This run uses the ASAP7 PDK with modified .lib files. The gates' delay, capacitance and power values were changed, so the results differ from those of the original ASAP7. The other PDK files (.lef, .gds, wire RC) are unchanged.

`config.mk`:
```
export PLATFORM = asap7
export DESIGN_NAME = mem_port_arbiter
export DESIGN_NICKNAME = d
export VERILOG_FILES = /design/src/rtl/mem_arb_pkg.sv /design/src/rtl/mem_port_arbiter_starve_guard.sv /design/src/rtl/mem_port_arbiter.sv
export SDC_FILE = /design/constraint.sdc
export NUM_CORES = 1
export LEC_CHECK = 0
export BUFFER_PORTS_ARGS = -buffer_cell BUFx2_ASAP7_75t_R
export CORE_ASPECT_RATIO = 0.7
export CORE_MARGIN = 1.5
export CORE_UTILIZATION = 51
export CORNER = WC
export DETAILED_ROUTE_END_ITERATION = 6
export PLACE_DENSITY_LB_ADDON = 0.05
export SLEW_MARGIN = 20
export SYNTH_ARGS = -nofsm -noshare
export SYNTH_HDL_FRONTEND = slang
export SYNTH_SLANG_ARGS = --single-unit
export WC_NLDM_LIB_FILES = /design/modified/asap7sc7p5t_AO_RVT_SS_nldm_211120.lib /design/modified/asap7sc7p5t_INVBUF_RVT_SS_nldm_220122.lib /design/modified/asap7sc7p5t_OA_RVT_SS_nldm_211120.lib /design/modified/asap7sc7p5t_SIMPLE_RVT_SS_nldm_211120.lib /design/modified/asap7sc7p5t_SEQ_RVT_SS_nldm_220123.lib
```
`constraint.sdc`:
```
# times in ps, capacitances in fF
create_clock -name clk -period 620 [get_ports clk]
set_clock_uncertainty 20 [all_clocks]
set_input_delay 124 -clock clk [delete_from_list [all_inputs] [get_ports clk]]
set_output_delay 124 -clock clk [all_outputs]
set_load 5 [all_outputs]
```
`src/rtl/mem_arb_pkg.sv`:
```
// Shared types for the instruction/data memory port arbiter.
package mem_arb_pkg;

    // Arbiter FSM: idle, or busy on behalf of fetch or data.
    typedef enum logic [1:0] {
        IDLE    = 2'd0,
        BUSY_IF = 2'd1,
        BUSY_D  = 2'd2
    } arb_state_e;

    // Which requester a grant goes to.
    typedef enum logic {
        OWN_IF = 1'b0,
        OWN_D  = 1'b1
    } owner_e;

    // Bits needed to count 0..max_streak inclusive.
    function automatic int streak_width(input int max_streak);
        return $clog2(max_streak + 1);
    endfunction

endpackage

```
`src/rtl/mem_port_arbiter_starve_guard.sv`:
```
// Saturating count of consecutive data grants taken while fetch was waiting.
module starve_guard
    import mem_arb_pkg::*;
#(
    parameter int MAX_STREAK = 4
) (
    input  logic clk,
    input  logic rst,
    input  logic grant_d,
    input  logic grant_if,
    input  logic if_pending,
    output logic at_limit
);

    localparam int CW = streak_width(MAX_STREAK);
    localparam logic [CW-1:0] LIMIT = CW'(MAX_STREAK);

    logic [CW-1:0] streak_q;
    logic [CW-1:0] streak_d;

    // Next streak: grow only when data overtakes a waiting fetch.
    always_comb begin
        streak_d = streak_q;
        if (grant_if) begin
            streak_d = '0;
        end else if (grant_d) begin
            if (!if_pending) begin
                streak_d = '0;
            end else if (streak_q != LIMIT) begin
                streak_d = streak_q + CW'(1);
            end
        end
    end

    // Streak register.
    always_ff @(posedge clk or posedge rst) begin
        if (rst) begin
            streak_q <= '0;
        end else begin
            streak_q <= streak_d;
        end
    end

    assign at_limit = (streak_q == LIMIT);

endmodule

```
`src/rtl/mem_port_arbiter.sv`:
```
// Shares one memory port between instruction fetch and the memory stage.
// Handshake: a requester holds req and payload until its *_valid pulse; the
// cycle that pulse is high its req is stale and never granted. mem_req and
// payload stay stable until mem_ready; mem_ready is ignored while idle.
module mem_port_arbiter
    import mem_arb_pkg::*;
#(
    parameter int ADDR_W     = 32,
    parameter int DATA_W     = 32,
    parameter int MAX_STREAK = 4
) (
    input  logic                clk,
    input  logic                rst,
    input  logic                if_req,
    input  logic [ADDR_W-1:0]   if_addr,
    output logic [DATA_W-1:0]   if_rdata,
    output logic                if_valid,
    input  logic                d_req,
    input  logic                d_we,
    input  logic [ADDR_W-1:0]   d_addr,
    input  logic [DATA_W-1:0]   d_wdata,
    input  logic [DATA_W/8-1:0] d_wstrb,
    output logic [DATA_W-1:0]   d_rdata,
    output logic                d_valid,
    output logic                mem_req,
    output logic                mem_we,
    output logic [ADDR_W-1:0]   mem_addr,
    output logic [DATA_W-1:0]   mem_wdata,
    output logic [DATA_W/8-1:0] mem_wstrb,
    input  logic                mem_ready,
    input  logic [DATA_W-1:0]   mem_rdata,
    output logic                stall_fetch,
    output logic                stall_mem
);

    localparam int STRB_W = DATA_W / 8;

    arb_state_e          state_q, state_d;
    logic                mem_req_q, mem_req_d;
    logic                mem_we_q, mem_we_d;
    logic [ADDR_W-1:0]   mem_addr_q, mem_addr_d;
    logic [DATA_W-1:0]   mem_wdata_q, mem_wdata_d;
    logic [STRB_W-1:0]   mem_wstrb_q, mem_wstrb_d;
    logic                if_valid_q, if_valid_d;
    logic                d_valid_q, d_valid_d;
    logic [DATA_W-1:0]   if_rdata_q, if_rdata_d;
    logic [DATA_W-1:0]   d_rdata_q, d_rdata_d;

    logic   if_cand;
    logic   d_cand;
    logic   at_limit;
    logic   grant_d;
    logic   grant_if;
    owner_e grant_own;

    // A requester completing this cycle still shows its old req; skip it.
    assign if_cand = if_req & ~if_valid_q;
    assign d_cand  = d_req & ~d_valid_q;

    // Grant decision in IDLE: data first unless fetch has waited too long.
    always_comb begin
        grant_d   = 1'b0;
        grant_if  = 1'b0;
        grant_own = OWN_IF;
        if (state_q == IDLE) begin
            if (d_cand && !(if_cand && at_limit)) begin
                grant_d   = 1'b1;
                grant_own = OWN_D;
            end else if (if_cand) begin
                grant_if  = 1'b1;
                grant_own = OWN_IF;
            end
        end
    end

    starve_guard #(
        .MAX_STREAK (MAX_STREAK)
    ) u_starve_guard (
        .clk        (clk),
        .rst        (rst),
        .grant_d    (grant_d),
        .grant_if   (grant_if),
        .if_pending (if_cand),
        .at_limit   (at_limit)
    );

    // Next-state and registered outputs: launch on grant, finish on mem_ready.
    always_comb begin
        state_d     = state_q;
        mem_req_d   = mem_req_q;
        mem_we_d    = mem_we_q;
        mem_addr_d  = mem_addr_q;
        mem_wdata_d = mem_wdata_q;
        mem_wstrb_d = mem_wstrb_q;
        if_valid_d  = 1'b0;
        d_valid_d   = 1'b0;
        if_rdata_d  = if_rdata_q;
        d_rdata_d   = d_rdata_q;
        case (state_q)
            IDLE: begin
                if (grant_d || grant_if) begin
                    mem_req_d = 1'b1;
                    if (grant_own == OWN_D) begin
                        state_d     = BUSY_D;
                        mem_we_d    = d_we;
                        mem_addr_d  = d_addr;
                        mem_wdata_d = d_wdata;
                        mem_wstrb_d = d_wstrb;
                    end else begin
                        state_d     = BUSY_IF;
                        mem_we_d    = 1'b0;
                        mem_addr_d  = if_addr;
                        mem_wdata_d = '0;
                        mem_wstrb_d = '0;
                    end
                end
            end
            BUSY_IF: begin
                if (mem_ready) begin
                    state_d    = IDLE;
                    mem_req_d  = 1'b0;
                    if_valid_d = 1'b1;
                    if_rdata_d = mem_rdata;
                end
            end
            BUSY_D: begin
                if (mem_ready) begin
                    state_d   = IDLE;
                    mem_req_d = 1'b0;
                    d_valid_d = 1'b1;
                    if (!mem_we_q) begin
                        d_rdata_d = mem_rdata;
                    end
                end
            end
            default: begin
                state_d   = IDLE;
                mem_req_d = 1'b0;
            end
        endcase
    end

    // State and output registers; reset abandons any transaction at once.
    always_ff @(posedge clk or posedge rst) begin
        if (rst) begin
            state_q     <= IDLE;
            mem_req_q   <= 1'b0;
            mem_we_q    <= 1'b0;
            mem_addr_q  <= '0;
            mem_wdata_q <= '0;
            mem_wstrb_q <= '0;
            if_valid_q  <= 1'b0;
            d_valid_q   <= 1'b0;
            if_rdata_q  <= '0;
            d_rdata_q   <= '0;
        end else begin
            state_q     <= state_d;
            mem_req_q   <= mem_req_d;
            mem_we_q    <= mem_we_d;
            mem_addr_q  <= mem_addr_d;
            mem_wdata_q <= mem_wdata_d;
            mem_wstrb_q <= mem_wstrb_d;
            if_valid_q  <= if_valid_d;
            d_valid_q   <= d_valid_d;
            if_rdata_q  <= if_rdata_d;
            d_rdata_q   <= d_rdata_d;
        end
    end

    assign mem_req     = mem_req_q;
    assign mem_we      = mem_we_q;
    assign mem_addr    = mem_addr_q;
    assign mem_wdata   = mem_wdata_q;
    assign mem_wstrb   = mem_wstrb_q;
    assign if_valid    = if_valid_q;
    assign d_valid     = d_valid_q;
    assign if_rdata    = if_rdata_q;
    assign d_rdata     = d_rdata_q;
    assign stall_fetch = if_req & ~if_valid_q;
    assign stall_mem   = d_req & ~d_valid_q;

endmodule

```
`asap7_excerpts/config.mk`:
```
# Excerpt of asap7/config.mk
# The design's config.mk overrides what is set with ?=.
export DONT_USE_CELLS          = *x1p*_ASAP7* *xp*_ASAP7*
export DONT_USE_CELLS          += SDF* ICG*
export PLACE_DENSITY ?= 0.60
export MIN_ROUTING_LAYER       ?= M2
export MIN_CLK_ROUTING_LAYER   ?= M4
export MAX_ROUTING_LAYER       ?= M7
```
`asap7_excerpts/tech.lef`:
```
# Excerpt of asap7/lef/asap7_tech_1x_201209.lef
LAYER M2
  TYPE ROUTING ;
  DIRECTION HORIZONTAL ;
  WIDTH 0.018 ;
  PITCH 0.045 0.036 ;
END M2
LAYER M3
  TYPE ROUTING ;
  DIRECTION VERTICAL ;
  PITCH 0.036 ;
  WIDTH 0.018 ;
END M3
LAYER M4
  TYPE ROUTING ;
  DIRECTION HORIZONTAL ;
  PITCH 0.048 ;
  WIDTH 0.024 ;
END M4
LAYER M5
  TYPE ROUTING ;
  DIRECTION VERTICAL ;
  PITCH 0.048 ;
  WIDTH 0.024 ;
END M5
LAYER M6
  TYPE ROUTING ;
  DIRECTION HORIZONTAL ;
  PITCH 0.064 ;
  WIDTH 0.032 ;
END M6
LAYER M7
  TYPE ROUTING ;
  DIRECTION VERTICAL ;
  PITCH 0.064 ;
  WIDTH 0.032 ;
  TYPE ROUTING ;
  DIRECTION VERTICAL ;
END M7
# Excerpt of asap7/lef/asap7sc7p5t_28_R_1x_220121a.lef
SITE asap7sc7p5t
  CLASS CORE ;
  SIZE 0.054 BY 0.270 ;
END asap7sc7p5t
```
`asap7_excerpts/setRC.tcl`:
```
# Excerpt of asap7/setRC.tcl
# Resistance in kohm and capacitance in fF, per um of wire. Final timing uses extracted values instead.
set_layer_rc -layer M2 -resistance 4.62311E-02 -capacitance 1.84542E-01
set_layer_rc -layer M3 -resistance 3.63251E-02 -capacitance 1.53955E-01
set_layer_rc -layer M4 -resistance 2.03083E-02 -capacitance 1.89434E-01
set_layer_rc -layer M5 -resistance 1.93005E-02 -capacitance 1.71593E-01
set_layer_rc -layer M6 -resistance 1.18619E-02 -capacitance 1.76146E-01
set_layer_rc -layer M7 -resistance 1.25311E-02 -capacitance 1.47030E-01
set_wire_rc -signal -resistance 3.23151E-02 -capacitance 1.73323E-01
set_wire_rc -clock -resistance 5.13971E-02 -capacitance 1.44549E-01
```
`asap7_excerpts/modified/cells.lib`:
```
/* modified .lib: these are not the original PDK's values */
/* An excerpt, not the whole library; the values are the modified ones that the flow read. Cells:
   for some kinds of gate, the type with the most instances after synthesis of run 1. Some cells of
   the worst setup path after layout of run 1 are included. Delay tables are given for some arcs of
   that path, cut to the rows and columns near its slews and loads. Further tables are examples,
   with their first few index points only. All files have the units and conditions of the first.
   Other cells, attributes and tables are omitted. */
/* /design/modified/asap7sc7p5t_AO_RVT_SS_nldm_211120.lib (modified) */
library (asap7sc7p5t_AO_RVT_SS_nldm_211120) {
  delay_model : table_lookup;
  capacitive_load_unit (1,ff);
  leakage_power_unit : "1pW";
  time_unit : "1ps";
  voltage_unit : "1V";
  input_threshold_pct_fall : 50;
  input_threshold_pct_rise : 50;
  nom_voltage : 0.63;
  output_threshold_pct_fall : 50;
  output_threshold_pct_rise : 50;
  slew_lower_threshold_pct_fall : 10;
  slew_lower_threshold_pct_rise : 10;
  slew_upper_threshold_pct_fall : 90;
  slew_upper_threshold_pct_rise : 90;
  lu_table_template (delay_template_7x7_x1) {
    variable_1 : input_net_transition;
    variable_2 : total_output_net_capacitance;
  }
  cell (AO22x1_ASAP7_75t_R) {
    area : 0.13122;
    leakage_power () {
      value : 1872.55;
    }
    pin (Y) {
      direction : output;
      function : "(A1 * A2) + (B1 * B2)";
      timing () {
        related_pin : "A1";
        timing_sense : positive_unate;
        timing_type : combinational;
        cell_rise (delay_template_7x7_x1) {
          index_1 ("5, 10, 20");
          index_2 ("0.72, 1.44");
          values ( \
            "28.2129, 33.4677", \
            "29.4684, 34.7227", \
            "31.8629, 37.1115" \
          );
        }
      }
    }
    pin (A1) {
      direction : input;
      capacitance : 0.288354;
    }
    pin (A2) {
      direction : input;
      capacitance : 0.315964;
    }
    pin (B1) {
      direction : input;
      capacitance : 0.306942;
    }
    pin (B2) {
      direction : input;
      capacitance : 0.328166;
    }
  }
}
/* /design/modified/asap7sc7p5t_INVBUF_RVT_SS_nldm_220122.lib (modified) */
library (asap7sc7p5t_INVBUF_RVT_SS_nldm_211120) {
  lu_table_template (delay_template_7x7_x1) {
    variable_1 : input_net_transition;
    variable_2 : total_output_net_capacitance;
  }
  power_lut_template (power_template_7x7_x1) {
    variable_1 : input_transition_time;
    variable_2 : total_output_net_capacitance;
  }
  cell (BUFx2_ASAP7_75t_R) {
    area : 0.0729;
    pin (Y) {
      direction : output;
      function : "A";
      timing () {
        related_pin : "A";
        timing_sense : positive_unate;
        timing_type : combinational;
        cell_fall (delay_template_7x7_x1) {
          index_1 ("5, 10, 20, 40");
          index_2 ("2.88, 5.76");
          values ( \
            "32.3373, 40.2369", \
            "33.9744, 41.8852", \
            "37.607, 45.5072", \
            "44.6455, 52.5143" \
          );
        }
      }
    }
    pin (A) {
      direction : input;
      capacitance : 0.420395;
    }
  }
  cell (BUFx3_ASAP7_75t_R) {
    area : 0.08748;
    leakage_power () {
      value : 7553.03;
    }
    pin (Y) {
      direction : output;
      function : "A";
    }
    pin (A) {
      direction : input;
      capacitance : 0.487797;
    }
  }
  cell (INVx1_ASAP7_75t_R) {
    area : 0.04374;
    leakage_power () {
      value : 1654.75;
    }
    pin (Y) {
      direction : output;
      function : "!A";
      timing () {
        related_pin : "A";
        timing_sense : negative_unate;
        timing_type : combinational;
        cell_fall (delay_template_7x7_x1) {
          index_1 ("20, 40, 80");
          index_2 ("0.72, 1.44, 2.88");
          values ( \
            "7.85957, 10.1853, 14.3126", \
            "10.5981, 13.8848, 18.8353", \
            "14.2925, 19.0304, 25.9764" \
          );
        }
      }
      internal_power () {
        related_pin : "A";
        rise_power (power_template_7x7_x1) {
          index_1 ("5, 10, 20");
          index_2 ("0.72, 1.44, 2.88");
          values ( \
            "0.0834142, 0.0847019, 0.0856173", \
            "0.0810297, 0.0828652, 0.0839442", \
            "0.0782975, 0.0795665, 0.0809187" \
          );
        }
      }
    }
    pin (A) {
      direction : input;
      capacitance : 0.607704;
    }
  }
}
/* /design/modified/asap7sc7p5t_OA_RVT_SS_nldm_211120.lib (modified) */
library (asap7sc7p5t_OA_RVT_SS_nldm_211120) {
  lu_table_template (delay_template_7x7_x1) {
    variable_1 : input_net_transition;
    variable_2 : total_output_net_capacitance;
  }
  power_lut_template (power_template_7x7_x1) {
    variable_1 : input_transition_time;
    variable_2 : total_output_net_capacitance;
  }
  cell (OA21x2_ASAP7_75t_R) {
    area : 0.10206;
    leakage_power () {
      value : 4916.49;
    }
    pin (Y) {
      direction : output;
      function : "(A1 * B) + (A2 * B)";
      timing () {
        related_pin : "A1";
        timing_sense : positive_unate;
        timing_type : combinational;
        cell_rise (delay_template_7x7_x1) {
          index_1 ("5, 10, 20");
          index_2 ("1.44, 2.88, 5.76");
          values ( \
            "15.7026, 18.7197, 23.9858", \
            "16.4988, 19.5201, 24.7879", \
            "18.294, 21.3009, 26.5727" \
          );
        }
      }
      internal_power () {
        related_pin : "B";
        when : "(!A1 * A2)";
        rise_power (power_template_7x7_x1) {
          index_1 ("5, 10, 20");
          index_2 ("1.44, 2.88");
          values ( \
            "0.0825924, 0.0862206", \
            "0.0814368, 0.0849372", \
            "0.079485, 0.0826548" \
          );
        }
      }
    }
    pin (A1) {
      direction : input;
      capacitance : 0.630996;
    }
    pin (A2) {
      direction : input;
      capacitance : 0.667797;
    }
    pin (B) {
      direction : input;
      capacitance : 0.653878;
    }
  }
}
/* /design/modified/asap7sc7p5t_SIMPLE_RVT_SS_nldm_211120.lib (modified) */
library (asap7sc7p5t_SIMPLE_RVT_SS_nldm_211120) {
  lu_table_template (delay_template_7x7_x1) {
    variable_1 : input_net_transition;
    variable_2 : total_output_net_capacitance;
  }
  cell (AND3x1_ASAP7_75t_R) {
    area : 0.08748;
    leakage_power () {
      value : 4010.75;
    }
    pin (Y) {
      direction : output;
      function : "(A * B * C)";
      timing () {
        related_pin : "A";
        timing_sense : positive_unate;
        timing_type : combinational;
        cell_rise (delay_template_7x7_x1) {
          index_1 ("5, 10, 20");
          index_2 ("0.72, 1.44");
          values ( \
            "20.0651, 23.7152", \
            "20.8225, 24.4511", \
            "22.5586, 26.1979" \
          );
        }
      }
    }
    pin (A) {
      direction : input;
      capacitance : 0.674862;
    }
    pin (B) {
      direction : input;
      capacitance : 0.628694;
    }
    pin (C) {
      direction : input;
      capacitance : 0.627722;
    }
  }
  cell (MAJx2_ASAP7_75t_R) {
    area : 0.13122;
    leakage_power () {
      value : 3793.82;
    }
    pin (Y) {
      direction : output;
      function : "(A * B) + (A * C) + (B * C)";
      timing () {
        related_pin : "A";
        timing_sense : positive_unate;
        timing_type : combinational;
        cell_rise (delay_template_7x7_x1) {
          index_1 ("5, 10, 20");
          index_2 ("1.44, 2.88, 5.76");
          values ( \
            "17.1234, 20.3037, 25.8111", \
            "17.9471, 21.1186, 26.6327", \
            "19.6735, 22.8381, 28.3417" \
          );
        }
      }
    }
    pin (A) {
      direction : input;
      capacitance : 0.528086;
    }
    pin (B) {
      direction : input;
      capacitance : 0.993918;
    }
    pin (C) {
      direction : input;
      capacitance : 0.83849;
    }
  }
  cell (NAND2x1_ASAP7_75t_R) {
    area : 0.08748;
    leakage_power () {
      value : 2345.77;
    }
    pin (Y) {
      direction : output;
      function : "(!A) + (!B)";
      timing () {
        related_pin : "A";
        timing_sense : negative_unate;
        timing_type : combinational;
        cell_rise (delay_template_7x7_x1) {
          index_1 ("40, 80");
          index_2 ("1.44, 2.88, 5.76");
          values ( \
            "27.6615, 35.7998, 51.2999", \
            "37.4169, 47.8748, 64.3345" \
          );
        }
      }
    }
    pin (A) {
      direction : input;
      capacitance : 0.91565;
    }
    pin (B) {
      direction : input;
      capacitance : 0.9152;
    }
  }
  cell (NOR2x1_ASAP7_75t_R) {
    area : 0.08748;
    leakage_power () {
      value : 2001.74;
    }
    pin (Y) {
      direction : output;
      function : "(!A * !B)";
      timing () {
        related_pin : "A";
        timing_sense : negative_unate;
        timing_type : combinational;
        cell_rise (delay_template_7x7_x1) {
          index_1 ("5, 10, 20");
          index_2 ("0.72, 1.44, 2.88");
          values ( \
            "11.5741, 15.4337, 23.0686", \
            "12.9287, 16.817, 24.4833", \
            "15.2738, 19.1911, 26.904" \
          );
        }
      }
    }
    pin (A) {
      direction : input;
      capacitance : 0.817978;
    }
    pin (B) {
      direction : input;
      capacitance : 0.831419;
    }
  }
  cell (OR2x2_ASAP7_75t_R) {
    area : 0.08748;
    leakage_power () {
      value : 4837.14;
    }
    pin (Y) {
      direction : output;
      function : "(A) + (B)";
      timing () {
        related_pin : "A";
        timing_sense : positive_unate;
        timing_type : combinational;
        cell_rise (delay_template_7x7_x1) {
          index_1 ("5, 10, 20");
          index_2 ("1.44, 2.88, 5.76");
          values ( \
            "16.4329, 19.7755, 25.8254", \
            "17.6192, 20.9586, 27.0275", \
            "19.8668, 23.1977, 29.252" \
          );
        }
      }
    }
    pin (A) {
      direction : input;
      capacitance : 0.520337;
    }
    pin (B) {
      direction : input;
      capacitance : 0.535503;
    }
  }
  cell (TIEHIx1_ASAP7_75t_R) {
    area : 0.04374;
    leakage_power () {
      value : 2.4376;
    }
    pin (H) {
      direction : output;
      function : "1";
    }
  }
}
/* /design/modified/asap7sc7p5t_SEQ_RVT_SS_nldm_220123.lib (modified) */
library (asap7sc7p5t_SEQ_RVT_SS_nldm_220123) {
  lu_table_template (delay_template_7x7) {
    variable_1 : input_net_transition;
    variable_2 : total_output_net_capacitance;
  }
  power_lut_template (passive_power_template_7x1) {
    variable_1 : input_transition_time;
  }
  cell (DFFASRHQNx1_ASAP7_75t_R) {
    area : 0.37908;
    leakage_power () {
      value : 10011;
    }
    pin (QN) {
      direction : output;
      function : "IQN";
      timing () {
        related_pin : "CLK";
        timing_sense : non_unate;
        timing_type : rising_edge;
        cell_fall (delay_template_7x7) {
          index_1 ("10, 20, 40");
          index_2 ("2.88, 5.76");
          values ( \
            "102.578, 122.497", \
            "106.15, 126.079", \
            "112.857, 132.772" \
          );
        }
      }
    }
    pin (CLK) {
      direction : input;
      capacitance : 0.47738;
      internal_power () {
        when : "(!D * !RESETN * !SETN * !QN)";
        rise_power (passive_power_template_7x1) {
          index_1 ("5, 10, 20");
          values ( \
            "0.161324, 0.160129, 0.158237" \
          );
        }
      }
    }
    pin (D) {
      direction : input;
      capacitance : 0.580592;
    }
    pin (RESETN) {
      direction : input;
      capacitance : 0.774428;
    }
    pin (SETN) {
      direction : input;
      capacitance : 1.12905;
    }
    ff (IQN,IQNN) {
      clear : "!SETN";
      clocked_on : "CLK";
      next_state : "!D";
      preset : "!RESETN";
    }
  }
}
```
(results with the modified .lib)
Word level (Yosys, flattened, before mapping)
Cells that the tools add are included.
{"block": "op_classes", "n_eq_ne": 7, "addsub": 1, "bitwise": 5, "muxes": 23, "reduce_logical": 12}
{"cell": "32-bit 2-to-1 mux", "n": 2}
{"cell": "3-bit 2-to-1 mux", "n": 4}
{"cell": "1-bit 2-to-1 mux", "n": 11}
{"cell": "2-bit AND reduction", "n": 4}
{"cell": "2-bit 2-to-1 mux", "n": 3}
{"cell": "4-bit 2-to-1 mux", "n": 1}
{"cell": "2-bit by 1-bit inequality test with 1-bit output (second input constant)", "n": 2}
{"cell": "2-bit one-hot mux with 2 select lines", "n": 1}
{"cell": "3-bit by 1-bit adder with 3-bit output (second input constant)", "n": 1}
{"cell": "3-bit == test (second input constant)", "n": 1}
{"cell": "3-bit by 1-bit inequality test with 1-bit output (second input constant)", "n": 1}
{"cell": "3-bit inequality test (second input constant)", "n": 1}
{"cell": "1-bit NOT", "n": 3}
{"cell": "3-bit AND reduction", "n": 1}
{"cell": "1-bit bitwise AND", "n": 2}
{"cell": "2-bit by 1-bit == test with 1-bit output (second input constant)", "n": 1}
{"cell": "2-bit == test (second input constant)", "n": 1}
{"cell": "1-bit logical AND", "n": 2}
{"cell": "2-bit zero test", "n": 1}
{"cell": "1-bit one-hot mux with 2 select lines", "n": 1}
{"cell": "2-bit nonzero test", "n": 1}
{"cell": "2-bit OR reduction", "n": 1}
{"cell": "1-bit zero test", "n": 1}
{"cell": "1-bit logical OR", "n": 1}
{"block": "totals", "input_bits": 138, "ff_bits": 141, "elab_cells": 59, "out_inout_bits": 138}

Longest topological paths before layout
Gate-level depths: netlist of run 1.
{"block": "logic_depth", "depth_word": 10, "ltp_mapped": 7, "ltp_nobuf": 5}

By module
From an unflattened synthesis of run 1, not the netlist that was laid out.
{"block": "unflattened", "cells_unflattened": 681, "hier_area_um2": 103.343}
{"mod": "mem_port_arbiter", "cells_per_inst": 657, "n_inst": 1, "area_per_inst_um2": 100.412}
{"mod": "starve_guard", "cells_per_inst": 24, "n_inst": 1, "area_per_inst_um2": 2.931}

Least setup slack after synthesis of run 1
No wires, ideal clock.
{"block": "synth_timing", "path_kind": "input -> register", "startpoint": "in d_req", "endpoint": "reg mem_wdata_q[20], in the netlist mem_wdata[20]", "arrival_time_ps": 302.2, "slack_ps": 265.8, "path_buffers": 2, "cell_stages": 5, "cell_sequence": "NAND2x1 -> AO21x1 -> BUFx2 -> AO22x1 -> BUFx3"}
{"block": "synth_between", "elab_chain_cells": 6, "elab_cells_between_ends": 9}
{"element": "start: declaration", "line": "mem_port_arbiter.sv:18", "rtl": "input logic d_req,"}
{"element": "1-bit bitwise AND *", "line": "mem_port_arbiter.sv:58", "rtl": "assign d_cand = d_req & ~d_valid_q;"}
{"element": "1-bit logical AND *", "line": "mem_port_arbiter.sv:66", "rtl": "if (d_cand && !(if_cand && at_limit)) begin"}
{"element": "1-bit 2-to-1 mux", "line": "mem_port_arbiter.sv:66"}
{"element": "1-bit 2-to-1 mux", "line": "mem_port_arbiter.sv:65", "rtl": "if (state_q == IDLE) begin"}
{"element": "1-bit logical OR", "line": "mem_port_arbiter.sv:101", "rtl": "if (grant_d || grant_if) begin"}
{"element": "2-bit AND reduction (no line)"}
{"element": "end signal: assignment", "line": "mem_port_arbiter.sv:161", "rtl": "mem_wdata_q <= mem_wdata_d;"}
{"element": "end: declaration", "line": "mem_port_arbiter.sv:42", "rtl": "logic [DATA_W-1:0] mem_wdata_q, mem_wdata_d;"}
Every way passes the cells marked *; elsewhere a longest branch is shown, timed or not.
A chain may end at the register's enable or synchronous reset.

Worst setup path in the final report of run 1
{"block": "layout_timing", "startpoint": "reg if_valid_q, in the netlist if_valid", "endpoint": "out stall_fetch"}
{"block": "layout_between", "elab_chain_cells": 2}
{"element": "start: declaration", "line": "mem_port_arbiter.sv:44", "rtl": "logic if_valid_q, if_valid_d;"}
{"element": "start signal: assignment", "line": "mem_port_arbiter.sv:163", "rtl": "if_valid_q <= if_valid_d;"}
{"element": "1-bit NOT", "line": "mem_port_arbiter.sv:179", "rtl": "assign stall_fetch = if_req & ~if_valid_q;"}
{"element": "1-bit bitwise AND", "line": "mem_port_arbiter.sv:179"}
{"element": "end: declaration", "line": "mem_port_arbiter.sv:32", "rtl": "output logic stall_fetch,"}
No other way between the ends.

Use of the excerpt's cells after synthesis of run 1
{"lib_cell": "INVx1", "n": 146, "area_um2": 6.386}
{"lib_cell": "DFFASRHQNx1", "n": 141, "area_um2": 53.450}
{"lib_cell": "OA21x2", "n": 67, "area_um2": 6.838}
{"lib_cell": "BUFx3", "n": 44, "area_um2": 3.849}
{"lib_cell": "AO22x1", "n": 37, "area_um2": 4.855}
{"lib_cell": "NAND2x1", "n": 35, "area_um2": 3.062}
{"lib_cell": "OR2x2", "n": 33, "area_um2": 2.887}
{"lib_cell": "BUFx2", "n": 18, "area_um2": 1.312}
{"lib_cell": "AND3x1", "n": 3, "area_um2": 0.262}
{"lib_cell": "MAJx2", "n": 1, "area_um2": 0.131}
{"lib_cell": "NOR2x1", "n": 1, "area_um2": 0.087}
{"lib_cell": "TIEHIx1", "n": 1, "area_um2": 0.044}
{"lib_cell": "types not in the excerpt (13)", "n": 92, "area_um2": 13.661}
{"lib_cell": "all cells", "n": 619, "area_um2": 96.826}

Worst setup path after layout of run 1, arc by arc
With extracted wires. A load is pins plus wire; the timer also models wire resistance, so a delay can differ from the table's value at that load.
{"block": "layout_path_start", "path_kind": "register -> output", "launch_clk_at_ps": 115.4}
{"lib_cell": "DFFASRHQNx1", "pins": "CLK -> QN", "edge_in_out": "rise -> fall", "wire_delay_in_ps": 0.0, "input_slew_ps": 21.8, "fanout": 4, "load_cap_fF": 3.12, "arc_delay_ps": 108.3, "t_out_ps": 223.6}
{"lib_cell": "NAND2x1", "pins": "A -> Y", "edge_in_out": "fall -> rise", "wire_delay_in_ps": 0.2, "input_slew_ps": 61.0, "fanout": 4, "load_cap_fF": 3.02, "arc_delay_ps": 42.8, "t_out_ps": 266.6}
{"lib_cell": "INVx1", "pins": "A -> Y", "edge_in_out": "rise -> fall", "wire_delay_in_ps": 0.3, "input_slew_ps": 52.3, "fanout": 3, "load_cap_fF": 1.88, "arc_delay_ps": 17.1, "t_out_ps": 284.0}
{"lib_cell": "BUFx2", "pins": "A -> Y", "edge_in_out": "fall -> fall", "wire_delay_in_ps": 0.1, "input_slew_ps": 18.9, "fanout": 1, "load_cap_fF": 5.41, "arc_delay_ps": 43.6, "t_out_ps": 327.8}
{"block": "layout_capture", "arrival_time_ps": 328.7, "required_ps": 476.0, "slack_ps": 147.3}

(results with the modified .lib)
==> results of run 1 <==
layout make-up:
type	instances	share of cell area
multi-input cells	256	0.235
repair buffers	307	0.182
tie cells	141	0.0483
well taps	84	0.0192
clock inverters	8	0.00480
flip-flops and latches	141	0.419
inverters	146	0.0504
clock buffers	22	0.0410
per-stage QoR:
step                power [mW]  instances  cell area (um2)
finish                    1.05       1105              128
global route              1.09       1105              128
CTS                       1.05       1084              126
detailed placement       0.860       1054              120
global placement         0.850       1052              120
floorplan                0.761        759              103
what timing repair did:
action                                  4_1_cts  5_1_grt
endpoints found under the setup margin        0        0
hold buffers                                  0       21
hold endpoints to repair                      0       21
per-layer routing:
| metal | vias to the layer above | share of wire | wire length [um] | global-route usage |
|---|---|---|---|---|
| M1 | 2579 | - | - | - |
| M2 | 3934 | 0.36 | 856 | 0.222 |
| M3 | 583 | 0.44 | 1060 | 0.179 |
| M4 | 166 | 0.14 | 329 | 0.0562 |
| M5 | 0 | 0.062 | 147 | 0.0421 |
| M6 | 0 | 0 | 0 | 0 |
| M7 | - | 0 | 0 | 0 |
Yosys cell counts:
cell type    number
AOI211x1          1
OA21x2           67
AOI21x1           1
OR4x1             2
BUFx4f            4
OA211x2           2
OR2x2            33
BUFx6f            9
OR3x1             1
INVx1           146
AND2x2            1
OA221x2          32
AO21x1           36
MAJx2             1
BUFx3            44
AO32x1            1
TIEHIx1           1
DFFASRHQNx1     141
NOR2x1            1
AO22x1           37
NAND2x2           1
AND3x1            3
BUFx2            18
AND4x1            1
NAND2x1          35
placed cells by master (no fill, tap or decap), types with 6 or more instances in the layout:
cell type / synthesis / layout
AO21x1: 36 / 34
AO22x1: 37 / 37
BUFx10: 0 / 16
BUFx2: 18 / 296
BUFx6f: 9 / 8
DFFASRHQNx1: 141 / 141
INVx1: 146 / 145
INVx4: 0 / 6
NAND2x1: 35 / 35
OA21x2: 67 / 67
OA221x2: 32 / 32
OR2x2: 33 / 33
TIEHIx1: 1 / 141
sequential cells by signal (all words and copies together), names as in the netlist:
signal	flops
mem_wstrb	4
mem_req	1
d_valid	1
mem_wdata	32
if_rdata	32
mem_addr	32
mem_we	1
state_q	2
d_rdata	32
u_starve_guard.streak_q	3
if_valid	1
critical path, delay by kind of cell, from the launching register on:
family / cells / cell delay, ps
flops: 1 / 108
simple gates: 1 / 43
buf+inv: 2 / 61
kinds of logic after synthesis:
| kind of cell | after synthesis | share of synthesized area |
|---|---|---|
| buffers and inverters | 221 | 0.138 |
| AO/OA/AOI/OAI | 177 | 0.237 |
| flip-flops | 141 | 0.552 |
| AND/OR/NAND/NOR | 78 | 0.0715 |
| adder cells (fa/ha/maj) | 1 | 0.00136 |
| other | 1 | 0.000452 |
power groups by stage:
| stage | sequential (mW) | clock, mW | combinational, mW |
|---|---|---|---|
| after floorplan | 0.309 | 0 | 0.452 |
| after global placement | 0.315 | 0 | 0.535 |
| after detailed placement | 0.316 | 0 | 0.544 |
| after CTS | 0.313 | 0.193 | 0.546 |
| after global routing | 0.318 | 0.200 | 0.570 |
| final | 0.313 | 0.191 | 0.544 |
how the worst min path moves through the flow:
stage,depth (start not counted),slack [ps],to,from
2_1_floorplan,2,61,u_starve_guard.streak_q[2]$_DFFE_PP0P_,u_starve_guard.streak_q[2]$_DFFE_PP0P_
3_3_place_gp,2,59,if_rdata[16]$_DFFE_PP0P_,if_rdata[16]$_DFFE_PP0P_
5_1_grt,2,0.07,d_rdata[20]$_DFFE_PP0P_,mem_rdata[20]
4_1_cts,2,3,d_rdata[10]$_DFFE_PP0P_,mem_rdata[10]
6_report,2,8,d_rdata[26]$_DFFE_PP0P_,mem_rdata[26]
3_5_place_dp,2,59,if_rdata[14]$_DFFE_PP0P_,if_rdata[14]$_DFFE_PP0P_
==> impl_metrics.prom, run 1 <==
# TYPE chip_impl_metric gauge
chip_impl_metric{name="dp.final_hpwl",unit="mm"} 1.81
chip_impl_metric{name="finalSetupTns",unit="ps"} 0
chip_impl_metric{name="power_frac_clock",unit=""} 0.182
chip_impl_metric{name="clock_sinks",unit=""} 141
chip_impl_metric{name="die_width",unit="um"} 19.5
chip_impl_metric{name="drt_first_pass_iters",unit=""} 4
chip_impl_metric{name="layout-drive-gt1-share",unit=""} 0.467
chip_impl_metric{name="synth_sequential_area_ratio",unit=""} 0.552
chip_impl_metric{name="cts-htree-levels",unit=""} 4
chip_impl_metric{name="grt_first_pass_wirelength",unit="mm"} 3.64
chip_impl_metric{name="netlist_instances",unit=""} 619
chip_impl_metric{name="pin_slew_with_the_least_headroom_to_its_limit",unit="ps"} 212
chip_impl_metric{name="max-clock-path-buffers",unit=""} 2
chip_impl_metric{name="multi_input_comb_area",unit="um2"} 30.0
chip_impl_info{name="hold_path.class",value="input port to register"} 1
chip_impl_metric{name="postLayoutSetupSlackWorst",unit="ps"} 147
chip_impl_info{name="critPathSlowestCell",value="DFFASRHQNx1"} 1
chip_impl_metric{name="routed-via-count",unit=""} 7262
chip_impl_metric{name="die-area",unit="um2"} 283
chip_impl_metric{name="syn-cell-area",unit="um2"} 96.8
chip_impl_metric{name="avgRoutedWirePerCell",unit="um"} 2.16
chip_impl_metric{name="leakage",unit="nW"} 2840
chip_impl_metric{name="worst-r2r-cell-count",unit=""} 5
chip_impl_metric{name="synth.avg_cell_area",unit="um2"} 0.156
chip_impl_info{name="critical_path.endpoint_type",value="output pin"} 1
chip_impl_metric{name="finalWirelength",unit="mm"} 2.39
chip_impl_metric{name="core_region_area",unit="um2"} 186
chip_impl_metric{name="minimum_clock_period_after_layout",unit="ps"} 473
chip_impl_metric{name="final-setup-viol-count",unit=""} 0
chip_impl_metric{name="core_rows",unit=""} 42
chip_impl_metric{name="number_of_hold_violations_in_the_final_report",unit=""} 0
chip_impl_metric{name="design.portCount",unit=""} 276
chip_impl_metric{name="crit_arrival",unit="ps"} 329
chip_impl_metric{name="ys_types",unit=""} 25
chip_impl_info{name="crit-reg2reg-capture",value="mem_addr[8]$_DFFE_PP0P_"} 1
chip_impl_metric{name="worstPathRequired",unit="ps"} 476
chip_impl_info{name="timing.critical_path.from",value="if_valid$_DFF_PP0_"} 1
chip_impl_metric{name="post_cts_resize_count",unit=""} 0
chip_impl_metric{name="internal_power",unit="mW"} 0.540
chip_impl_metric{name="netlist.area_leader.share",unit=""} 0.552
chip_impl_metric{name="clkLatencyLatePin",unit="ps"} 117
chip_impl_metric{name="die_h",unit="um"} 14.5
chip_impl_metric{name="cts_inserted_buffers",unit=""} 17
chip_impl_metric{name="regArea",unit="um2"} 53.5
chip_impl_info{name="crit_path_cell_trace",value="NAND2x1 > INVx1 > BUFx2"} 1
chip_impl_metric{name="average_via_count_per_standard_cell",unit=""} 6.57
chip_impl_metric{name="reg2reg_setup_slack",unit="ps"} 181
chip_impl_metric{name="crit_fanout",unit=""} 4
chip_impl_metric{name="power.share.sequential",unit=""} 0.298
chip_impl_info{name="setup_crit_start_kind",value="register"} 1
chip_impl_metric{name="initial_core_utilization",unit=""} 0.520
chip_impl_metric{name="grt-ovfl-total",unit=""} 0
chip_impl_metric{name="synth.ff_latch_count",unit=""} 141
chip_impl_info{name="cts_root_buffer",value="BUFx4"} 1
chip_impl_metric{name="final_weighted_congestion_of_routability_driven_global_placement",unit=""} 0.562
chip_impl_metric{name="power.net_switching",unit="mW"} 0.504
chip_impl_metric{name="power_switching_share",unit=""} 0.481
chip_impl_metric{name="max_freq",unit="GHz"} 2.12
chip_impl_metric{name="whs",unit="ps"} 7.82
chip_impl_metric{name="dpl_worst_slack",unit="ps"} 168
chip_impl_metric{name="residual_drc",unit=""} 0
chip_impl_metric{name="yosys_warnings",unit=""} 1
chip_impl_info{name="grt_setup_unrepaired",value="false"} 1
chip_impl_metric{name="worst_setup_hold_path_clk_slew",unit="ps"} 23
chip_impl_metric{name="layout.filler_cells",unit=""} 982
chip_impl_info{name="tritoncts",value="built"} 1
chip_impl_metric{name="first_global_vias",unit=""} 6778
chip_impl_info{name="r2r-start",value="state_q[0]$_DFFE_PP0P_"} 1
chip_impl_metric{name="drt-initial-drc-count",unit=""} 151
chip_impl_metric{name="power.combinational.fraction",unit=""} 0.519
chip_impl_metric{name="synthToLayoutAreaGrowth",unit="%"} 31.7
chip_impl_metric{name="grt_usage",unit=""} 0.100
chip_impl_metric{name="peakVddDrop",unit="V"} 0.00500
chip_impl_metric{name="final.period_utilization",unit=""} 0.762
chip_impl_info{name="setup.worst_path.end",value="stall_fetch"} 1
chip_impl_metric{name="buffer_ports.inserted",unit=""} 275
chip_impl_metric{name="max-cap-violations",unit=""} 0
chip_impl_info{name="worst-setup-path-type",value="register to output pin"} 1
chip_impl_metric{name="num-nets-final",unit=""} 1148
chip_impl_info{name="yosys-top-cells-area",value="DFFASRHQNx1, OA221x2, OA21x2"} 1
chip_impl_info{name="result_of_the_run",value="finished, final reports clean"} 1
chip_impl_metric{name="antennaDiodeCount",unit=""} 0
chip_impl_metric{name="relSlewSlack",unit=""} 0.338
chip_impl_metric{name="critical-path-max-stage-delay",unit="ps"} 108
chip_impl_metric{name="pins_over_their_slew_limit",unit=""} 0
chip_impl_metric{name="drt.antenna.violating_nets",unit=""} 0
chip_impl_info{name="synth_largest_area_cell",value="DFFASRHQNx1"} 1
chip_impl_metric{name="power-per-cell-area",unit="nW/um2"} 8210
chip_impl_metric{name="grt_start_max_net_pins",unit=""} 79
chip_impl_metric{name="postCtsSetupBuffers",unit=""} 0
chip_impl_metric{name="finalCoreUtilization",unit=""} 0.685
No activity file was read; power rests on OpenSTA's default activity.
==> run 2: changes to the inputs <==
clock period = 450 ps   (was 620 ps; I/O delays follow)
(results with the modified .lib)
==> impl_metrics.prom, run 2 (synthesis gave the netlist of run 1 again) <==
# TYPE chip_impl_metric gauge
chip_impl_metric{name="dpl_worst_slack",unit="ps"} 72.7
chip_impl_metric{name="num-nets-final",unit=""} 1289
chip_impl_metric{name="layout.filler_cells",unit=""} 921
chip_impl_metric{name="clkLatencyLatePin",unit="ps"} 114
chip_impl_metric{name="crit_fanout",unit=""} 4
chip_impl_info{name="worst-setup-path-type",value="register to output pin"} 1
chip_impl_info{name="most-common-layout-cells",value="BUFx2, INVx1, DFFASRHQNx1, TIEHIx1, OA21x2"} 1
chip_impl_metric{name="die_width",unit="um"} 19.5
chip_impl_metric{name="core_rows",unit=""} 42
chip_impl_metric{name="residual_drc",unit=""} 0
chip_impl_metric{name="finalWirelength",unit="mm"} 2.52
chip_impl_metric{name="post_cts_resize_count",unit=""} 0
chip_impl_metric{name="relSlewSlack",unit=""} 0.335
chip_impl_metric{name="grt_start_max_net_pins",unit=""} 75
chip_impl_metric{name="dpl.cell_count",unit=""} 1061
chip_impl_metric{name="dp.final_hpwl",unit="mm"} 1.82
chip_impl_info{name="critical_path.endpoint_type",value="output pin"} 1
chip_impl_metric{name="grt_first_pass_wirelength",unit="mm"} 3.81
chip_impl_metric{name="buffer_ports.inserted",unit=""} 275
chip_impl_metric{name="peakVddDrop",unit="V"} 0.00777
chip_impl_metric{name="pins_over_their_slew_limit",unit=""} 0
chip_impl_metric{name="critical-path-max-stage-delay",unit="ps"} 106
chip_impl_metric{name="final-setup-viol-count",unit=""} 0
chip_impl_metric{name="cts_inserted_buffers",unit=""} 17
chip_impl_metric{name="layout-drive-gt1-share",unit=""} 0.532
chip_impl_metric{name="grt_usage",unit=""} 0.104
chip_impl_metric{name="leakage",unit="nW"} 3230
chip_impl_metric{name="crit_arrival",unit="ps"} 324
chip_impl_metric{name="final_weighted_congestion_of_routability_driven_global_placement",unit=""} 0.563
chip_impl_metric{name="final.period_utilization",unit=""} 0.965
chip_impl_metric{name="drt.antenna.violating_nets",unit=""} 0
chip_impl_metric{name="minimum_clock_period_after_layout",unit="ps"} 434
chip_impl_metric{name="initial_core_utilization",unit=""} 0.520
chip_impl_metric{name="finalCoreUtilization",unit=""} 0.741
chip_impl_metric{name="worst_setup_hold_path_clk_slew",unit="ps"} 22
chip_impl_info{name="crit_path_cell_trace",value="NAND2x1 > INVx1 > BUFx2"} 1
chip_impl_metric{name="finalSetupTns",unit="ps"} 0
chip_impl_metric{name="die_h",unit="um"} 14.5
chip_impl_info{name="setup_crit_start_kind",value="register"} 1
chip_impl_metric{name="cp.buffers_inverters",unit=""} 2
chip_impl_info{name="crit_family",value="flip-flops"} 1
chip_impl_metric{name="power-per-cell-area",unit="nW/um2"} 10600
chip_impl_metric{name="final-instance-count-excl-fill",unit=""} 1246
chip_impl_metric{name="grt-ovfl-total",unit=""} 0
chip_impl_metric{name="clock_sinks",unit=""} 141
chip_impl_metric{name="antennaDiodeCount",unit=""} 0
chip_impl_metric{name="avgRoutedWirePerCell",unit="um"} 2.02
chip_impl_metric{name="cts-htree-levels",unit=""} 4
chip_impl_metric{name="routed-via-count",unit=""} 7846
chip_impl_metric{name="max-cap-violations",unit=""} 0
chip_impl_metric{name="core_region_area",unit="um2"} 186
chip_impl_metric{name="pin_slew_with_the_least_headroom_to_its_limit",unit="ps"} 213
chip_impl_metric{name="max_freq",unit="GHz"} 2.30
chip_impl_info{name="layout.cells.most_common",value="BUFx2"} 1
chip_impl_info{name="result_of_the_run",value="finished, final reports clean"} 1
chip_impl_metric{name="number_of_hold_violations_in_the_final_report",unit=""} 0
chip_impl_metric{name="postLayoutSetupSlackWorst",unit="ps"} 16.0
chip_impl_metric{name="max-clock-path-buffers",unit=""} 2
chip_impl_metric{name="drt-initial-drc-count",unit=""} 201
chip_impl_info{name="tritoncts",value="built"} 1
chip_impl_metric{name="first_global_vias",unit=""} 7332
chip_impl_info{name="hold_path.class",value="input port to register"} 1
chip_impl_info{name="critPathSlowestCell",value="DFFASRHQNx1"} 1
chip_impl_metric{name="synthToLayoutAreaGrowth",unit="%"} 42.4
chip_impl_metric{name="die-area",unit="um2"} 283
chip_impl_metric{name="average_via_count_per_standard_cell",unit=""} 6.30
chip_impl_metric{name="drt_first_pass_iters",unit=""} 4
chip_impl_metric{name="worstPathRequired",unit="ps"} 340
chip_impl_info{name="grt_setup_unrepaired",value="false"} 1
chip_impl_metric{name="design.portCount",unit=""} 276
chip_impl_info{name="cts_root_buffer",value="BUFx4"} 1
## run 2: per-stage QoR
step | total power, mW | hold WS, ps | cell area (um2)
floorplan | 1.05 | 61.1 | 103
global placement | 1.17 | 58.5 | 121
detailed placement | 1.18 | 58.7 | 121
CTS | 1.46 | 0.0790 | 134
global route | 1.52 | 0.0464 | 138
finish | 1.46 | 7.32 | 138
## run 2: area by class of cell
cell class              instances  area (um2)  area share
flip-flops and latches        141        53.5       0.388
repair buffers                448        33.5       0.243
multi-input cells             256        30.0       0.218
inverters                     146        6.43      0.0466
tie cells                     141        6.17      0.0447
clock buffers                  22        5.32      0.0386
well taps                      84        2.45      0.0178
clock inverters                 8       0.598     0.00433
## run 2: what timing repair did
item | 4_1_cts | 5_1_grt
hold buffers | 104 | 49
endpoints found under the setup margin | 0 | 1
setup buffers | 0 | 2
endpoints found under the hold margin | 147 | 39
## run 2: worst min-delay path: cells and delay by family
family                 cells  cell delay [ps]
AO/OA/AOI/OAI              2               47
buffers and inverters      1               26
## run 2: routing by layer
layer  track usage  wire, um  vias up
M1               -         -     2861
M2           0.224       839     4161
M3           0.194      1140      656
M4          0.0512       372      168
M5          0.0477       168        0
M6               0         0        0
M7               0         0        -
## run 2: worst paths after layout
kind                                     startpoint                         to  slack [ps]  depth (start not counted)
max                              if_valid$_DFF_PP0_                stall_fetch          16                          3
min                                     if_addr[21]   mem_addr[21]$_DFFE_PP0P_           7                          3
max reg2reg                      if_valid$_DFF_PP0_   mem_addr[26]$_DFFE_PP0P_          34                          7
min reg2reg                if_rdata[12]$_DFFE_PP0P_   if_rdata[12]$_DFFE_PP0P_          59                          2
max in group asynchronous                       rst   mem_addr[16]$_DFFE_PP0P_         235                          4
min in group asynchronous                       rst  mem_wdata[17]$_DFFE_PP0P_           8                          3
## run 2: power breakdown
part / internal (mW) / switching, mW
combinational: 0.241 / 0.527
sequential: 0.370 / 0.0583
clock: 0.148 / 0.117
==> run 3: changes to the inputs <==
CELL_PAD_IN_SITES_DETAIL_PLACEMENT = 1   (was not set)
CELL_PAD_IN_SITES_GLOBAL_PLACEMENT = 2   (was not set)
CORE_UTILIZATION = 33   (was 51)
CTS_CLUSTER_DIAMETER = 30   (was not set)
(results with the modified .lib)
==> impl_metrics.prom, run 3 (synthesis gave the netlist of run 1 again) <==
# TYPE chip_impl_metric gauge
chip_impl_metric{name="core_region_area",unit="um2"} 287
chip_impl_metric{name="die-area",unit="um2"} 407
chip_impl_metric{name="reg2reg_setup_slack",unit="ps"} 13
chip_impl_metric{name="drt_first_pass_iters",unit=""} 3
chip_impl_metric{name="routed-via-count",unit=""} 8087
chip_impl_metric{name="number_of_hold_violations_in_the_final_report",unit=""} 0
chip_impl_metric{name="synthToLayoutAreaGrowth",unit="%"} 47.9
chip_impl_metric{name="die_h",unit="um"} 17.3
chip_impl_metric{name="finalWirelength",unit="mm"} 2.96
chip_impl_metric{name="drt.antenna.violating_nets",unit=""} 0
chip_impl_metric{name="layout-drive-gt1-share",unit=""} 0.554
chip_impl_metric{name="final_weighted_congestion_of_routability_driven_global_placement",unit=""} 0.558
chip_impl_info{name="result_of_the_run",value="finished, final reports clean"} 1
chip_impl_metric{name="minimum_clock_period_after_layout",unit="ps"} 437
chip_impl_info{name="crit_family",value="compound AO/OA/AOI/OAI gates"} 1
chip_impl_metric{name="cp.buffers_inverters",unit=""} 3
chip_impl_metric{name="wirelength_m2",unit="mm"} 1.09
chip_impl_metric{name="crit_fanout",unit=""} 13
chip_impl_metric{name="finalCoreUtilization",unit=""} 0.500
chip_impl_info{name="hold_path.class",value="input port to register"} 1
chip_impl_info{name="layout.cells.most_common",value="BUFx2"} 1
chip_impl_metric{name="number_of_cells_on_the_worst_hold_path",unit=""} 3
chip_impl_info{name="setup_crit_start_kind",value="register"} 1
chip_impl_metric{name="cts-htree-levels",unit=""} 4
chip_impl_metric{name="pin_slew_with_the_least_headroom_to_its_limit",unit="ps"} 164
chip_impl_info{name="worst-setup-path-type",value="register to register"} 1
chip_impl_metric{name="m3_wirelength",unit="mm"} 1.39
chip_impl_metric{name="drt-initial-drc-count",unit=""} 140
chip_impl_metric{name="power-per-cell-area",unit="nW/um2"} 10500
chip_impl_metric{name="peakVddDrop",unit="V"} 0.00330
chip_impl_metric{name="leakage",unit="nW"} 3420
chip_impl_metric{name="core_rows",unit=""} 52
chip_impl_metric{name="design.portCount",unit=""} 276
chip_impl_info{name="crit_path_cell_trace",value="BUFx3 > AND4x1 > AOI211x1 > BUFx6f > OA221x2 > BUFx2 > AO21x1"} 1
chip_impl_metric{name="first_global_vias",unit=""} 7828
chip_impl_metric{name="max-cap-violations",unit=""} 0
chip_impl_metric{name="max-clock-path-buffers",unit=""} 2
chip_impl_metric{name="critical-path-max-stage-delay",unit="ps"} 100
chip_impl_metric{name="worst_setup_hold_path_clk_slew",unit="ps"} 24
chip_impl_metric{name="max_freq",unit="GHz"} 2.29
chip_impl_metric{name="final-setup-viol-count",unit=""} 0
chip_impl_metric{name="clock_sinks",unit=""} 141
chip_impl_metric{name="finalSetupTns",unit="ps"} 0
chip_impl_metric{name="antennaDiodeCount",unit=""} 0
chip_impl_info{name="critical_path.endpoint_type",value="register"} 1
chip_impl_metric{name="clkLatencyLatePin",unit="ps"} 116
chip_impl_metric{name="num-nets-final",unit=""} 1343
chip_impl_metric{name="residual_drc",unit=""} 0
chip_impl_info{name="most-common-layout-cells",value="BUFx2, INVx1, DFFASRHQNx1, TIEHIx1, OA21x2"} 1
chip_impl_metric{name="final.period_utilization",unit=""} 0.970
chip_impl_metric{name="buffer_ports.inserted",unit=""} 275
chip_impl_metric{name="relSlewSlack",unit=""} 0.487
chip_impl_metric{name="avgRoutedWirePerCell",unit="um"} 2.24
chip_impl_metric{name="grt-ovfl-total",unit=""} 0
chip_impl_info{name="tritoncts",value="built"} 1
chip_impl_metric{name="average_via_count_per_standard_cell",unit=""} 6.12
chip_impl_metric{name="initial_core_utilization",unit=""} 0.338
chip_impl_metric{name="worstPathRequired",unit="ps"} 535
chip_impl_metric{name="wl_m4",unit="um"} 284
chip_impl_metric{name="grt_usage",unit=""} 0.0848
chip_impl_metric{name="pins_over_their_slew_limit",unit=""} 0
chip_impl_metric{name="die_width",unit="um"} 23.5
chip_impl_metric{name="crit_arrival",unit="ps"} 522
chip_impl_metric{name="dp.final_hpwl",unit="mm"} 2.15
chip_impl_metric{name="cts_inserted_buffers",unit=""} 17
chip_impl_info{name="critPathSlowestCell",value="DFFASRHQNx1"} 1
chip_impl_metric{name="number_of_stages_on_the_worst_setup_path",unit=""} 7
chip_impl_metric{name="worst-r2r-cell-count",unit=""} 7
chip_impl_metric{name="grt_first_pass_wirelength",unit="mm"} 4.34
chip_impl_metric{name="grt_start_max_net_pins",unit=""} 70
chip_impl_info{name="cts_root_buffer",value="BUFx4"} 1
chip_impl_info{name="grt_setup_unrepaired",value="false"} 1
## run 3: changes by cell type in the layout (fill, tap and decap cells not counted), sizes merged
cell	delta
INV	-1
BUF	+56
## run 3: path summary, 6_finish.rpt
kind | from | end
worst max-delay path | if_valid$_DFF_PP0_ | mem_addr[24]$_DFFE_PP0P_
worst min-delay path | d_wstrb[2] | mem_wstrb[2]$_DFFE_PP0P_
worst max register to register | if_valid$_DFF_PP0_ | mem_addr[24]$_DFFE_PP0P_
worst min register to register | mem_req$_DFFE_PP0P_ | mem_req$_DFFE_PP0P_
max in group asynchronous | rst | mem_addr[28]$_DFFE_PP0P_
min in group asynchronous | rst | d_rdata[10]$_DFFE_PP0P_
## run 3: through the flow
step	setup WS [ps]	cell area [um2]	instances	hold WS [ps]	total power, mW
6_report	13.4	143	1321	7.39	1.50
5_1_grt	0.461	143	1321	-0.107	1.56
4_1_cts	4.97	139	1261	0.108	1.50
3_5_place_dp	55.7	122	1090	59.5	1.21
3_3_place_gp	64.0	122	1090	59.0	1.20
2_1_floorplan	110	103	759	61.1	1.05
## run 3: power by group
part / internal (mW) / leakage, nW / switching [mW]
registers: 0.370 / 860 / 0.0553
clock network: 0.155 / 339 / 0.119
logic: 0.253 / 2220 / 0.542
total: 0.778 / 3420 / 0.717
## run 3: tightest hold or removal path: cells and delay by family
family / cells / cell delay, ps
buffers and inverters: 2 / 49
AOI/OAI and AO/OA: 1 / 27
## run 3: timing repair
item	in CTS	in global routing
hold buffers	140	58
hold endpoints to repair	198	56
endpoints found under the setup margin	0	2
setup buffers	0	2
gates resized for setup	0	1
## run 3: layout make-up
cell class / instances / area, um2
Clock inverter: 7 / 0.539
Fill cell: 1991 / 143
Multi-Input combinational cell: 256 / 30.1
Tap cell: 104 / 3.03
Tie cell: 141 / 6.17
Clock buffer: 24 / 5.64
Sequential cell: 141 / 53.5
Inverter: 146 / 6.43
Timing Repair Buffer: 502 / 37.8
## run 3: routing by layer
layer | part of all wire | track usage
M6 | 0 | 0
M3 | 0.47 | 0.165
M4 | 0.096 | 0.0407
M5 | 0.065 | 0.0331
M2 | 0.37 | 0.179
M7 | 0 | 0
